File: src/rtl/alu_seq_pkg.sv
// alu_seq_pkg: opcode, ALU operation and FSM state constants shared by the sequencer.
package alu_seq_pkg;
  localparam logic [2:0] OP_AND32 = 3'b000;
  localparam logic [2:0] OP_OR32  = 3'b001;
  localparam logic [2:0] OP_ADD32 = 3'b010;
  localparam logic [2:0] OP_SUB32 = 3'b011;
  localparam logic [2:0] OP_ADD64 = 3'b110;
  localparam logic [2:0] OP_SUB64 = 3'b111;
  localparam logic [1:0] ALU_AND  = 2'b00;
  localparam logic [1:0] ALU_OR   = 2'b01;
  localparam logic [1:0] ALU_ADD  = 2'b10;
  localparam logic [1:0] S_IDLE   = 2'd0;
  localparam logic [1:0] S_LO     = 2'd1;
  localparam logic [1:0] S_HI     = 2'd2;
  localparam logic [1:0] S_RESP   = 2'd3;
endpackage

File: src/rtl/alu_seq_decode.sv
// alu_seq_decode: maps a command opcode to ALU controls, width and legality.
module alu_seq_decode
  import alu_seq_pkg::*;
(
  input  logic [2:0] op,
  output logic [1:0] operation,
  output logic       binvert,
  output logic       cin_lo,
  output logic       is64,
  output logic       illegal
);
  always_comb begin
    illegal   = (op == 3'b100) || (op == 3'b101);
    is64      = (op == OP_ADD64) || (op == OP_SUB64);
    binvert   = (op == OP_SUB32) || (op == OP_SUB64);
    cin_lo    = binvert;
    operation = illegal ? ALU_AND : op[1] ? ALU_ADD : op[0] ? ALU_OR : ALU_AND;
  end
endmodule

File: src/rtl/alu_sequencer.sv
// alu_sequencer: runs 32/64-bit logic and add/sub commands over a shared 32-bit combinational ALU.
module alu_sequencer
  import alu_seq_pkg::*;
(
  input  logic        clk,
  input  logic        rst,
  input  logic        cmd_valid,
  output logic        cmd_ready,
  input  logic [2:0]  cmd_op,
  input  logic [63:0] cmd_a,
  input  logic [63:0] cmd_b,
  output logic [31:0] alu_a,
  output logic [31:0] alu_b,
  output logic [1:0]  alu_operation,
  output logic        alu_binvert,
  output logic        alu_cin,
  input  logic [31:0] alu_result,
  input  logic        alu_cout,
  output logic        rsp_valid,
  input  logic        rsp_ready,
  output logic [63:0] rsp_data,
  output logic        rsp_carry,
  output logic        rsp_zero,
  output logic        rsp_err
);
  logic [1:0]  state;
  logic [63:0] a_q, b_q;
  logic [1:0]  op_q;
  logic        inv_q, cin_q, is64_q, carry;
  logic [1:0]  d_op;
  logic        d_inv, d_cin, d_is64, d_ill;
  logic        lo, hi;
  alu_seq_decode u_decode (
    .op        (cmd_op),
    .operation (d_op),
    .binvert   (d_inv),
    .cin_lo    (d_cin),
    .is64      (d_is64),
    .illegal   (d_ill)
  );
  always_ff @(posedge clk or posedge rst) begin
    if (rst) begin
      state    <= S_IDLE;
      a_q      <= '0;
      b_q      <= '0;
      op_q     <= '0;
      inv_q    <= 1'b0;
      cin_q    <= 1'b0;
      is64_q   <= 1'b0;
      carry    <= 1'b0;
      rsp_data <= '0;
      rsp_zero <= 1'b0;
      rsp_err  <= 1'b0;
    end else begin
      case (state)
        S_IDLE: if (cmd_valid) begin
          a_q    <= cmd_a;
          b_q    <= cmd_b;
          op_q   <= d_op;
          inv_q  <= d_inv;
          cin_q  <= d_cin;
          is64_q <= d_is64;
          if (d_ill) begin
            rsp_data <= '0;
            carry    <= 1'b0;
            rsp_zero <= 1'b1;
            rsp_err  <= 1'b1;
            state    <= S_RESP;
          end else begin
            rsp_err <= 1'b0;
            state   <= S_LO;
          end
        end
        S_LO: begin
          rsp_data <= {32'b0, alu_result};
          carry    <= (op_q == ALU_ADD) && alu_cout;
          rsp_zero <= alu_result == 32'b0;
          state    <= is64_q ? S_HI : S_RESP;
        end
        S_HI: begin
          rsp_data[63:32] <= alu_result;
          carry           <= alu_cout;
          rsp_zero        <= (alu_result == 32'b0) && (rsp_data[31:0] == 32'b0);
          state           <= S_RESP;
        end
        default: if (rsp_ready) state <= S_IDLE;
      endcase
    end
  end
  always_comb begin
    lo            = state == S_LO;
    hi            = state == S_HI;
    cmd_ready     = (state == S_IDLE) && !rst;
    rsp_valid     = state == S_RESP;
    rsp_carry     = carry;
    alu_a         = lo ? a_q[31:0] : hi ? a_q[63:32] : 32'b0;
    alu_b         = lo ? b_q[31:0] : hi ? b_q[63:32] : 32'b0;
    alu_operation = lo ? op_q : hi ? ALU_ADD : ALU_AND;
    alu_binvert   = (lo || hi) && inv_q;
    alu_cin       = lo ? cin_q : hi && carry;
  end
endmodule

File: config.mk
export PLATFORM = ihp-sg13g2
export DESIGN_NAME = alu_sequencer
export DESIGN_NICKNAME = d
export VERILOG_FILES = /design/src/rtl/alu_seq_pkg.sv /design/src/rtl/alu_seq_decode.sv /design/src/rtl/alu_sequencer.sv
export SDC_FILE = /design/constraint.sdc
export NUM_CORES = 1
export LEC_CHECK = 0
export BUFFER_PORTS_ARGS = -buffer_cell sg13g2_buf_2
export CORE_ASPECT_RATIO = 1.25
export CORE_UTILIZATION = 33
export CTS_CLUSTER_DIAMETER = 40
export DETAILED_ROUTE_END_ITERATION = 8
export GPL_ROUTABILITY_DRIVEN = 0
export GPL_TIMING_DRIVEN = 0
export HOLD_SLACK_MARGIN = 0.12
export PLACE_DENSITY = 0.56
export SLEW_MARGIN = 20
export SYNTH_ARGS = -nofsm -noshare
export SYNTH_HDL_FRONTEND = slang
export SYNTH_HIERARCHICAL = 1
export SYNTH_SLANG_ARGS = --single-unit
File: constraint.sdc
create_clock -name clk -period 4.76 [get_ports clk]
set_input_delay 0.952 -clock clk [delete_from_list [all_inputs] [get_ports clk]]
set_output_delay 0.952 -clock clk [all_outputs]
set_load 0.01 [all_outputs]
# [Word level (Yosys, flattened, before mapping)]
# Index checks and enable logic that the tools add are counted.
[totals] ff_bits=201 inputBits=168 out_inout_bits=137 word_cells=68
[op_classes] eq_ne=11 mux=26 reduce_logical=20
[ops] cell="$mux 32" n=4
[ops] cell="$mux 64" n=2
[ops] cell="$pmux 32 s3" n=1
[ops] cell="$logic_not 32->1" n=2
[ops] cell="$pmux 32 s2" n=1
[ops] cell="$mux 2" n=7
[ops] cell="$eq 3x3->1 const B" n=4
[ops] cell="$mux 1" n=8
[ops] cell="$eq 2x2->1 const B" n=3
[ops] cell="$pmux 1 s3" n=2
[ops] cell="$pmux 2 s3" n=1
[ops] cell="$reduce_and 3->1" n=2
[ops] cell="$logic_and 1x1->1" n=5
[ops] cell="$logic_or 1x1->1" n=4
[ops] cell="$ne 2x2->1 const B" n=2
[ops] cell="$reduce_and 2->1" n=2
[ops] cell="$reduce_bool 4->1" n=1
[ops] cell="$eq 3x2->1 const B" n=1
[ops] cell="$reduce_bool 3->1" n=1
[ops] cell="$eq 2x1->1 const B" n=1
[ops] cell="$logic_not 2->1" n=1
[ops] cell="$reduce_bool 2->1" n=1
[ops] cell="$logic_not 1->1" n=1

# [Longest topological paths before layout]
# Gate-level depths: netlist of run 1.
[depth] depth_word=5 ltp_mapped=8 depth_no_buf=5

# [By module]
# Netlist of run 1, hierarchy kept.
[by_module_without_submodules] module="alu_sequencer" n_inst=1 cells_each=693 area_per_inst_um2=15749.5 seq_area_each_um2=9895.7
[by_module_without_submodules] module="alu_seq_decode" n_inst=1 cells_each=7 area_per_inst_um2=68.9 seq_area_each_um2=0.0

# [Worst setup path after synthesis of run 1]
# OpenSTA, ideal clock, no wires.
[synth_path] path_kind="input to output" startpoint="input rst" endpoint="output cmd_ready" arrival_time_ns=1.081 t_required_ns=3.808 path_slack_ns=2.727 stages=1 path_buffers=0 cell_sequence="nor3_1"
[synth_via] elab_chain_cells=2
[synth_rtl] item="from (decl)" line="alu_sequencer.sv:6" source="input logic rst,"
[synth_rtl] item="$logic_not 1->1" line="alu_sequencer.sv:93" source="cmd_ready = (state == S_IDLE) && !rst;"
[synth_rtl] item="$logic_and 1x1->1" line="alu_sequencer.sv:93"
[synth_rtl] item="to (decl)" line="alu_sequencer.sv:8" source="output logic cmd_ready,"
# Every way passes these cells.

# [Final worst setup path of run 1]
[layout_path] startpoint="register state[0]" endpoint="output alu_a[31]"
[layout_via] elab_chain_cells=3 word_cells_on_any_way=4 classes_between="2 x eq/ne; 2 x mux"
[layout_rtl] item="from (decl)" line="alu_sequencer.sv:26" source="logic [1:0] state;"
[layout_rtl] item="from (signal assigned)" line="alu_sequencer.sv:78" source="state <= is64_q ? S_HI : S_RESP;"
[layout_rtl] item="$eq 2x2->1" line="alu_sequencer.sv:92" source="hi = state == S_HI;"
[layout_rtl] item="$mux 32" line="alu_sequencer.sv:96" source="alu_a = lo ? a_q[31:0] : hi ? a_q[63:32] : 32'b0;"
[layout_rtl] item="$mux 32 *" line="alu_sequencer.sv:96"
[layout_rtl] item="to (decl)" line="alu_sequencer.sv:12" source="output logic [31:0] alu_a,"
# Mark *: on every way between the ends. The rest lies on a longest branch, timed or not.

==> flow_summary.ini, run 1 <==
[global_routing]
groute.usage.overall_pct = 8.40
grt_antenna_before_repair = 0
grt_pass1_vias = 7579
grt_first_pass_wirelength_microns = 60600
overflow_left_after_global_routing = 0
grt_start_max_net_pins = 9

[yosys]
syn_nets = 868
ys.warnings.count = 4
synth-seq-cells = 202
syn_area_per_cell_sq_um = 22.6
syn_inst = 700
synth-seq-area-share_pct = 62.6
synth.lib_cells_used.distinct = 29
synthesis.area_sq_um = 15800
ys_dominant_reg_cell = dfrbpq_1

[cells_and_area]
drive_gt1_share_pct = 36.6
n_antenna_cell = 0
fillerInstances = 2753
final_cell_count_no_fill = 1156
final_core_util_pct = 45.6
area_growth_syn_to_layout_pct = 36.3
final_nets = 1300

[route]
drc_errors = 0
metal4_wirelength_microns = 742
wl_cell_microns = 36.2
route.vias.total = 6828
initialDrtViolationCount = 352
detail_route.vias_per_cell = 5.91
length_of_routed_metal3_wiring_microns = 19900
drt_pre_antenna_iters = 4
drt_wl_total_microns = 41800
drtAntennaViolNets = 0
detail_route.wirelength.metal2_microns = 21200

[critical_path]
worst-r2r-setup-slack_ps = 2940
timing.critical_path.required_ps = 3810
timing.critical_path.to = alu_a[31]
crit_path_end_kind = output port
startpoint = state[0]
critical_path.startpoint_type = flop
r2r_end = b_q[54]
cp.arrival_ps = 1810
timing_worst_setup_path_type = reg2out
crit-reg2reg-launch = state[0]
ff2ff_path_depth = 9
worst-path-max-fanout = 8

[worst_hold_path]
timing.hold.worst.start = rsp_carry
hold_path.class = reg2reg

[die]
top_level_ports = 305
floorplan.die.height_microns = 280
floorplan.initialDensity_pct = 33.5
die_w_microns = 231
tap-cell-count = 0
number_of_cell_rows = 64
coreArea_sq_um = 47300
fp.dieArea_sq_um = 64600

[sta]
hold_viol = 0
maxClockFrequency_mhz = 362
period_share_pct = 58.1
number_of_max_fanout_violations_in_the_final_report = 0
final-setup-viol-count = 0
maxSlewViolCount = 0
grt_setup_unrepaired = no
worst_pin_slew_ps = 589
fin_crit_ps = 2760
clock_skew_ps = 7.97
relSlewSlack_pct = 76.5
timing.hold.ws_ps = 300
final.setup.worst_slack_ps = 2000

[power_and_ir_drop]
cellPowerDensity_nw_per_um2 = 361
cellLeakagePower_nw = 1780
p_total_mw = 7.78
max-vdd-ir-drop_v = 0.00707

[clock_network]
worstSkewPairLatency_ps = 300
postCtsResizedCells = 0
htree_num_levels = 3
cts.sinks = 202
cts_root_buf = buf_8
number_of_cts_inserted_buffers = 47
postCtsSetupBuffers = 0
ctsHoldBuffers = 0
clock_tree.buffer_depth = 3
path_clk_slew_ps = 20
cts_tree = built

[placed_design]
preCtsSetupSlack_ps = 2150
placed_cell_count = 1083
dp_hpwl_microns = 33500
port_buffers = 304

[outcome]
outcome = complete, no violations

[flow_run]
drv.max_cap_violation_count = 0
## registers in the layout, summed over array words and instances (netlist names)
register   cells
rsp_carry      1
a_q           64
state          2
op_q           2
rsp_err        1
is64_q         1
cin_q          1
inv_q          1
rsp_zero       1
b_q           64
rsp_data      64
## cells in the mapped netlist (2+ instances only)
cell type    n  area (sq um)
dfrbpq_1   202          9900
mux2_1     135          2450
inv_1      134           729
a22oi_1    130          1410
buf_2       24           218
nor4_1      15           163
buf_4        9           131
nand2_1      9          65.3
buf_16       7           318
buf_8        5           118
buf_1        4          29.0
and2_1       3          27.2
a21o_1       2          25.4
nand4_1      2          21.8
nor2b_1      2          18.1
nor2b_2      2          25.4
nor4_2       2          43.5
o21ai_1      2          18.1
## through the flow
step                setup TNS (ps)  area (sq um)
global placement           -259980         18600
finish                           0         21600
floorplan                        0         15800
CTS                              0         21600
global route                     0         21600
detailed placement               0         19200
## critical path, stage by stage (launching register included)
cell and delay [ps]:
dfrbpq_1 180, buf_8 80, nor2b_1 110, buf_2 120, buf_1 280, buf_2 200
buf_1 250, a22oi_1 110, inv_1 70, buf_2 110
## layout make-up
cell class	instances	area, sq um	area share [%]
clock buffers	58	2300	10.7
repair buffers	383	3330	15.4
inverters	135	737	3.42
flip-flops and latches	202	9900	45.9
clock inverters	15	107	0.496
plain buffers	49	813	3.77
multi-input cells	314	4380	20.3
## metal layers
| layer | share of wire (%) | track usage [%] |
|---|---|---|
| Metal2 | 51 | 19.9 |
| Metal3 | 48 | 14.2 |
| Metal4 | 1.8 | 0.144 |
| Metal5 | 0.053 | 0 |
## cells by family after synthesis
| kind of cell | synth area share (%) |
|---|---|
| and+or+nand+nor | 2.82 |
| DFF | 62.6 |
| AOI/OAI and AO/OA | 9.34 |
| muxes | 15.5 |
| buffers and inverters | 9.80 |
## how the worst min path moves through the flow
stage	end	slack (ps)	cells after the start
6_report	rsp_carry	300	2
5_1_grt	rsp_carry	310	2
4_1_cts	rsp_carry	300	2
3_5_place_dp	rsp_carry	290	2
3_3_place_gp	rsp_carry	290	2
2_1_floorplan	rsp_carry	290	2
## cells in the final DEF, fill, tap and decap left out, types with 2 or more instances in the layout
master and n:
a21o_1 2, a22oi_1 130, and2_1 3, buf_1 83
buf_16 50, buf_2 328, buf_4 9, buf_8 20
dfrbpq_1 202, inv_1 141, inv_2 6, inv_4 3
mux2_1 135, nand2_1 9, nand4_1 2, nor2b_1 2
nor2b_2 2, nor4_1 15, nor4_2 2, o21ai_1 2
## where the power goes
part	total (mW)	switching (mW)	internal, mW
clock network	2.20	0.644	1.55
registers	3.66	0.286	3.38
logic	1.92	0.935	0.984
total	7.78	1.86	5.91
Note: power is estimated with default switching activity, not from simulation.
==> run 2, diff against run 1 <==
--- a/config.mk
+++ b/config.mk
@@ -5,6 +5,7 @@
 export SDC_FILE = /design/constraint.sdc
 export NUM_CORES = 1
 export LEC_CHECK = 0
+export ABC_AREA = 1
 export BUFFER_PORTS_ARGS = -buffer_cell sg13g2_buf_2
 export CORE_ASPECT_RATIO = 1.25
 export CORE_UTILIZATION = 33
@@ -13,7 +14,7 @@
 export GPL_ROUTABILITY_DRIVEN = 0
 export GPL_TIMING_DRIVEN = 0
 export HOLD_SLACK_MARGIN = 0.12
-export PLACE_DENSITY = 0.56
+export PLACE_DENSITY = 0.53
 export SLEW_MARGIN = 20
 export SYNTH_ARGS = -nofsm -noshare
 export SYNTH_HDL_FRONTEND = slang
==> constraint.sdc (replaced) <==
create_clock -name clk -period 2.6 [get_ports clk]
set_input_delay 0.52 -clock clk [delete_from_list [all_inputs] [get_ports clk]]
set_output_delay 0.52 -clock clk [all_outputs]
set_load 0.01 [all_outputs]
==> run 2 against run 1 <==
  * Critical endpoint is now alu_a[24]
  * Die area is 6.5% higher
  * First-iteration DRC count up 10%
  * Area after synthesis rose by 7.6%
  * Clock power is 120% higher
  * Power is 98% higher
  * Synthesized cell count increased by 30%
  * Core utilization is 0.53 points higher
  * Largest cell class unchanged
  * Wire length grew 9.0%
  * Cell count increased by 20%
  * Combinational power grew 120%
  * Critical path depth is the same
==> flow_summary.ini, run 2 <==
[outcome]
outcome = complete, no violations

[worst_hold_path]
hold_path.class = reg2reg

[route]
route.vias.total = 7545
length_of_routed_metal3_wiring_microns = 21000
detail_route.vias_per_cell = 5.44
drtAntennaViolNets = 0
metal4_wirelength_microns = 1220
wl_cell_microns = 32.8
drc_errors = 0
initialDrtViolationCount = 388
drt_pre_antenna_iters = 4
drt_wl_total_microns = 45600
detail_route.wirelength.metal2_microns = 23300

[power_and_ir_drop]
cellPowerDensity_nw_per_um2 = 661
max-vdd-ir-drop_v = 0.0144
p_total_mw = 15.4
cellLeakagePower_nw = 1890

[clock_network]
worstSkewPairLatency_ps = 330
path_clk_slew_ps = 20
htree_num_levels = 3
postCtsSetupBuffers = 0
clock_tree.buffer_depth = 3
cts_root_buf = buf_8
ctsHoldBuffers = 0
number_of_cts_inserted_buffers = 50
cts_tree = built
cts.sinks = 202

[yosys]
syn_area_per_cell_sq_um = 18.7
synthesis.area_sq_um = 17000
yosys.cell_count.top_type = dfrbpq_1
syn_nets = 1079
yosys.area.top_type_share_pct = 58.1
ys.warnings.count = 4
netlist_top_cells_area = dfrbpq_1 (58%), mux2_1 (7.4%), o21ai_1 (7.0%)
synth_largest_area_cell = dfrbpq_1
synth-seq-cells = 202
synth.lib_cells_used.distinct = 22
synth-seq-area-share_pct = 58.1
syn_inst = 911
ys_dominant_reg_cell = dfrbpq_1
synthTopCellsByCount = dfrbpq_1 (202), o21ai_1 (131), inv_1 (104)

[critical_path]
critical_path.startpoint_type = flop
timing.critical_path.required_ps = 2080
timing_worst_setup_path_type = reg2out
cp.arrival_ps = 1810
crit_path_end_kind = output port
worst-path-max-fanout = 8

[die]
floorplan.initialDensity_pct = 33.7
coreArea_sq_um = 50500
floorplan.die.height_microns = 289
top_level_ports = 305
tap-cell-count = 0
number_of_cell_rows = 66
die_w_microns = 238
fp.dieArea_sq_um = 68800

[placed_design]
port_buffers = 304
placed_cell_count = 1298
dp_hpwl_microns = 36400

[global_routing]
grt_antenna_before_repair = 0
overflow_left_after_global_routing = 0
groute.usage.overall_pct = 8.64
grt_first_pass_wirelength_microns = 66500
grt_start_max_net_pins = 9
grt_pass1_vias = 8496

[cells_and_area]
area_growth_syn_to_layout_pct = 37.0
final_cell_mix = buf_2 (318), dfrbpq_1 (202), o21ai_1 (131)
regArea_sq_um = 9900
largestRegisters = a_q x64, b_q x64, rsp_data x64
n_antenna_cell = 0
final_cell_count_no_fill = 1387
drive_gt1_share_pct = 40.3
most_common_cell_after_layout_fill_and_taps_aside = buf_2
multi_input_comb_area_sq_um = 5540
final_nets = 1518
fillerInstances = 3008

[sta]
hold_viol = 0
maxSlewViolCount = 0
clock_skew_ps = 8.24
worst_pin_slew_ps = 454
final-setup-viol-count = 0
number_of_max_fanout_violations_in_the_final_report = 0
period_share_pct = 89.6
maxClockFrequency_mhz = 429
grt_setup_unrepaired = no
relSlewSlack_pct = 81.9
fin_crit_ps = 2330

[flow_run]
drv.max_cap_violation_count = 0
run 2: changes by cell type after synthesis, sizes merged, moves of 2 or more:
cell / before / now
inv: 135 / 110
a21oi: 1 / 66
nand2: 10 / 156
buf: 49 / 51
nor2: 2 / 112
a22oi: 130 / 0
mux2: 135 / 69
and2: 3 / 0
nor4: 17 / 0
o21ai: 2 / 131
nor2b: 4 / 7
nand4: 2 / 0
run 2: worst max-delay path: stages, from the launching register on:
cell	delay [ps]
dfrbpq_1	220
inv_2	60
nor2_2	130
buf_8	120
buf_2	190
buf_2	170
buf_1	230
nand2_1	90
o21ai_1	110
buf_2	150
run 2: power breakdown:
group	internal (mW)	switching, mW	total, mW
clock	3.41	1.34	4.75
combinational	1.91	2.22	4.13
sequential	6.08	0.450	6.53
run 2: logic make-up (layout without fill, tap and decap cells):
kind of cell | after synthesis | in the layout | synth area share (%)
AO/OA/AOI/OAI | 199 | 199 | 10.6
multiplexers | 69 | 69 | 7.35
buffers and inverters | 161 | 637 | 9.32
flip-flops | 202 | 202 | 58.1
AND/OR/NAND/NOR | 280 | 280 | 14.6
run 2: stage by stage:
step	hold WS (ps)	setup slack [ps]	setup TNS [ps]	utilization, %	cell area [sq um]
2_1_floorplan	269	134	0	-	17000
3_3_place_gp	276	-828	-150560	39.2	19800
3_5_place_dp	277	178	0	40.3	20400
4_1_cts	283	165	0	46.2	23300
5_1_grt	299	38.1	0	46.2	23300
6_report	281	271	0	46.2	23300
run 2: layer usage:
metal / vias up / share of wire, % / GRT usage [%]
Metal1: 4013 / - / -
Metal2: 3448 / 51 / 20.7
Metal3: 84 / 46 / 14.3
Metal4: 0 / 2.7 / 0.219
Metal5: - / 0 / 0
run 2: path summary, 6_finish.rpt:
kind | startpoint | end | slack [ps] | depth (start not counted)
worst max-delay path | state[0] | alu_a[24] | 270 | 9
min in group asynchronous | rst | a_q[61] | 640 | 3
worst max register to register | state[1] | a_q[62] | 530 | 10
worst min register to register | rsp_data[35] | rsp_data[35] | 280 | 2
max in group asynchronous | rst | b_q[26] | 1070 | 6
worst min-delay path | rsp_data[35] | rsp_data[35] | 280 | 2
run 2: area by class of cell:
type / instances / share of cell area (%)
flip-flops and latches: 202 / 42.4
multi-input cells: 548 / 23.8
plain buffers: 51 / 4.18
repair buffers: 387 / 14.4
clock inverters: 22 / 0.778
clock buffers: 67 / 11.8
inverters: 110 / 2.64
run 2: timing repair:
| item | in CTS | in global routing |
|---|---|---|
| setup endpoints to repair | 2 | 0 |
| hold endpoints to repair | 0 | 0 |
| resized for setup | 1 | 0 |
==> run 3, diff against run 2 <==
--- a/config.mk
+++ b/config.mk
@@ -7,6 +7,8 @@
 export LEC_CHECK = 0
 export ABC_AREA = 1
 export BUFFER_PORTS_ARGS = -buffer_cell sg13g2_buf_2
+export CELL_PAD_IN_SITES_DETAIL_PLACEMENT = 1
+export CELL_PAD_IN_SITES_GLOBAL_PLACEMENT = 1
 export CORE_ASPECT_RATIO = 1.25
 export CORE_UTILIZATION = 33
 export CTS_CLUSTER_DIAMETER = 40
@@ -14,7 +16,7 @@
 export GPL_ROUTABILITY_DRIVEN = 0
 export GPL_TIMING_DRIVEN = 0
 export HOLD_SLACK_MARGIN = 0.12
-export PLACE_DENSITY = 0.53
+export PLACE_DENSITY = 0.65
 export SLEW_MARGIN = 20
 export SYNTH_ARGS = -nofsm -noshare
 export SYNTH_HDL_FRONTEND = slang
==> constraint.sdc (replaced) <==
create_clock -name clk -period 2.6 [get_ports clk]
set_input_delay 0.26 -clock clk [delete_from_list [all_inputs] [get_ports clk]]
set_output_delay 0.26 -clock clk [all_outputs]
set_load 0.01 [all_outputs]
==> run 3 against run 2 <==
  * Cell count rose by 10%
  * Hold slack got worse by 130 ps
  * Combinational power rose by 5.8%
  * Highest routed layer is now Metal5
==> flow_summary.ini, run 3 (synthesis results as in run 2) <==
[sta]
fin_crit_ps = 2130
maxSlewViolCount = 0
hold_viol = 0
clock_skew_ps = 5.58
tns_ps = 0
final.setup.worst_slack_ps = 471
period_share_pct = 81.9
number_of_max_fanout_violations_in_the_final_report = 0
worst_pin_slew_ps = 453
final-setup-viol-count = 0
grt_setup_unrepaired = no
relSlewSlack_pct = 81.9
maxClockFrequency_mhz = 470

[outcome]
outcome = complete, no violations

[critical_path]
timing_worst_setup_path_type = reg2reg
crit_slowest_cell = buf_1
timing.critical_path.required_ps = 2790
crit_path_cell_trace = nor2_2, nand2_1, buf_8, buf_1, buf_16, buf_1, buf_8, buf_1, nor2_2, a21oi_1
cp.arrival_ps = 2320
crit_path_end_kind = flop
critical_path.startpoint_type = flop
worst-path-max-fanout = 8
timing.critical_path.max_delay_family = buffers and inverters
path_common_cell = buf_1
critPathMaxStageDelay_ps = 360
cp.buffers_inverters = 6

[cells_and_area]
largestRegisters = a_q x64, b_q x64, rsp_data x64
final_cell_mix = buf_2 (317), dfrbpq_1 (202), dlygate4sd3_1 (142)
drive_gt1_share_pct = 36.6
multi_input_comb_area_sq_um = 5540
n_antenna_cell = 0
final_nets = 1663
most_common_cell_after_layout_fill_and_taps_aside = buf_2
area_growth_syn_to_layout_pct = 51.3
fillerInstances = 3235
regArea_sq_um = 9900

[route]
initialDrtViolationCount = 370
wl_cell_microns = 33.6
route.vias.total = 8490
drt_pre_antenna_iters = 6
drt_wl_total_microns = 51500
detail_route.vias_per_cell = 5.55
drtAntennaViolNets = 0
drc_errors = 0

[clock_network]
postCtsSetupBuffers = 0
worstSkewPairLatency_ps = 320
cts.sinks = 202
htree_num_levels = 3
clock_tree.buffer_depth = 3
number_of_cts_inserted_buffers = 53
cts_tree = built
cts_root_buf = buf_8
path_clk_slew_ps = 30

[power_and_ir_drop]
cellPowerDensity_nw_per_um2 = 616
cellLeakagePower_nw = 1660
max-vdd-ir-drop_v = 0.0231

[placed_design]
port_buffers = 304
preCtsSetupSlack_ps = 435
dp_hpwl_microns = 37800

[worst_hold_path]
hold_path.class = in2reg

[die]
floorplan.initialDensity_pct = 33.7
die_w_microns = 238
top_level_ports = 305
number_of_cell_rows = 66
coreArea_sq_um = 50500
floorplan.die.height_microns = 289
fp.dieArea_sq_um = 68800
tap-cell-count = 0

[global_routing]
grt_antenna_before_repair = 0
grt_first_pass_wirelength_microns = 74600
groute.usage.overall_pct = 9.64
grt_start_max_net_pins = 9
grt_pass1_vias = 9241
overflow_left_after_global_routing = 0

[flow_run]
drv.max_cap_violation_count = 0
run 3: cell count changes in the layout (fill, tap and decap cells not counted), sizes merged:
cell         change
inv              -4
dlygate4sd3    +142
buf              +6
run 3: timing repair:
action | in CTS | in global routing
hold endpoints to repair | 122 | 24
gates resized for setup | 0 | 0
hold buffers | 119 | 23
run 3: cell type report:
cell class              instances  area share [%]
plain buffers                  51            3.78
flip-flops and latches        202            38.4
clock buffers                  73            11.3
repair buffers                529            22.1
multi-input cells             548            21.5
inverters                     110            2.39
clock inverters                18           0.578
run 3: tightest hold or removal path, cell delays in order:
cell and delay, ps:
buf_2 70, inv_1 50, o21ai_1 60
run 3: final timing paths:
check / start / to / slack [ps] / cells after the start
min in group asynchronous: rst / b_q[63] / 510 / 4
worst min register to register: rsp_data[44] / rsp_data[44] / 290 / 2
worst min-delay path: alu_result[28] / rsp_data[60] / 160 / 3
worst max register to register: state[1] / a_q[53] / 470 / 10
worst max-delay path: state[1] / a_q[53] / 470 / 10
max in group asynchronous: rst / b_q[20] / 1080 / 8
run 3: metal layers:
metal	global-route usage (%)	vias to the layer above	wire, microns
Metal4	0.351	2	1150
Metal3	14.7	126	22000
Metal2	24.6	4069	28300
Metal1	-	4293	-
Metal5	0	-	4
run 3: per-stage QoR:
stage                     cell area (sq um)  std cells  utilization [%]  total power [mW]  hold WS [ps]
final                                 25800       1531             51.0              15.9           155
after global routing                  25800       1531             51.0              16.6           122
after CTS                             25400       1508             50.2              15.9           120
after detailed placement              20400       1298             40.3              10.8           281
after global placement                19800       1215             39.2              10.6           275
after floorplan                       17000        911                -              8.87           269
run 3: power breakdown:
group | total, mW | internal, mW | switching, mW
clock network | 4.94 | 3.57 | 1.36
logic | 4.37 | 2.02 | 2.35
registers | 6.56 | 6.08 | 0.479
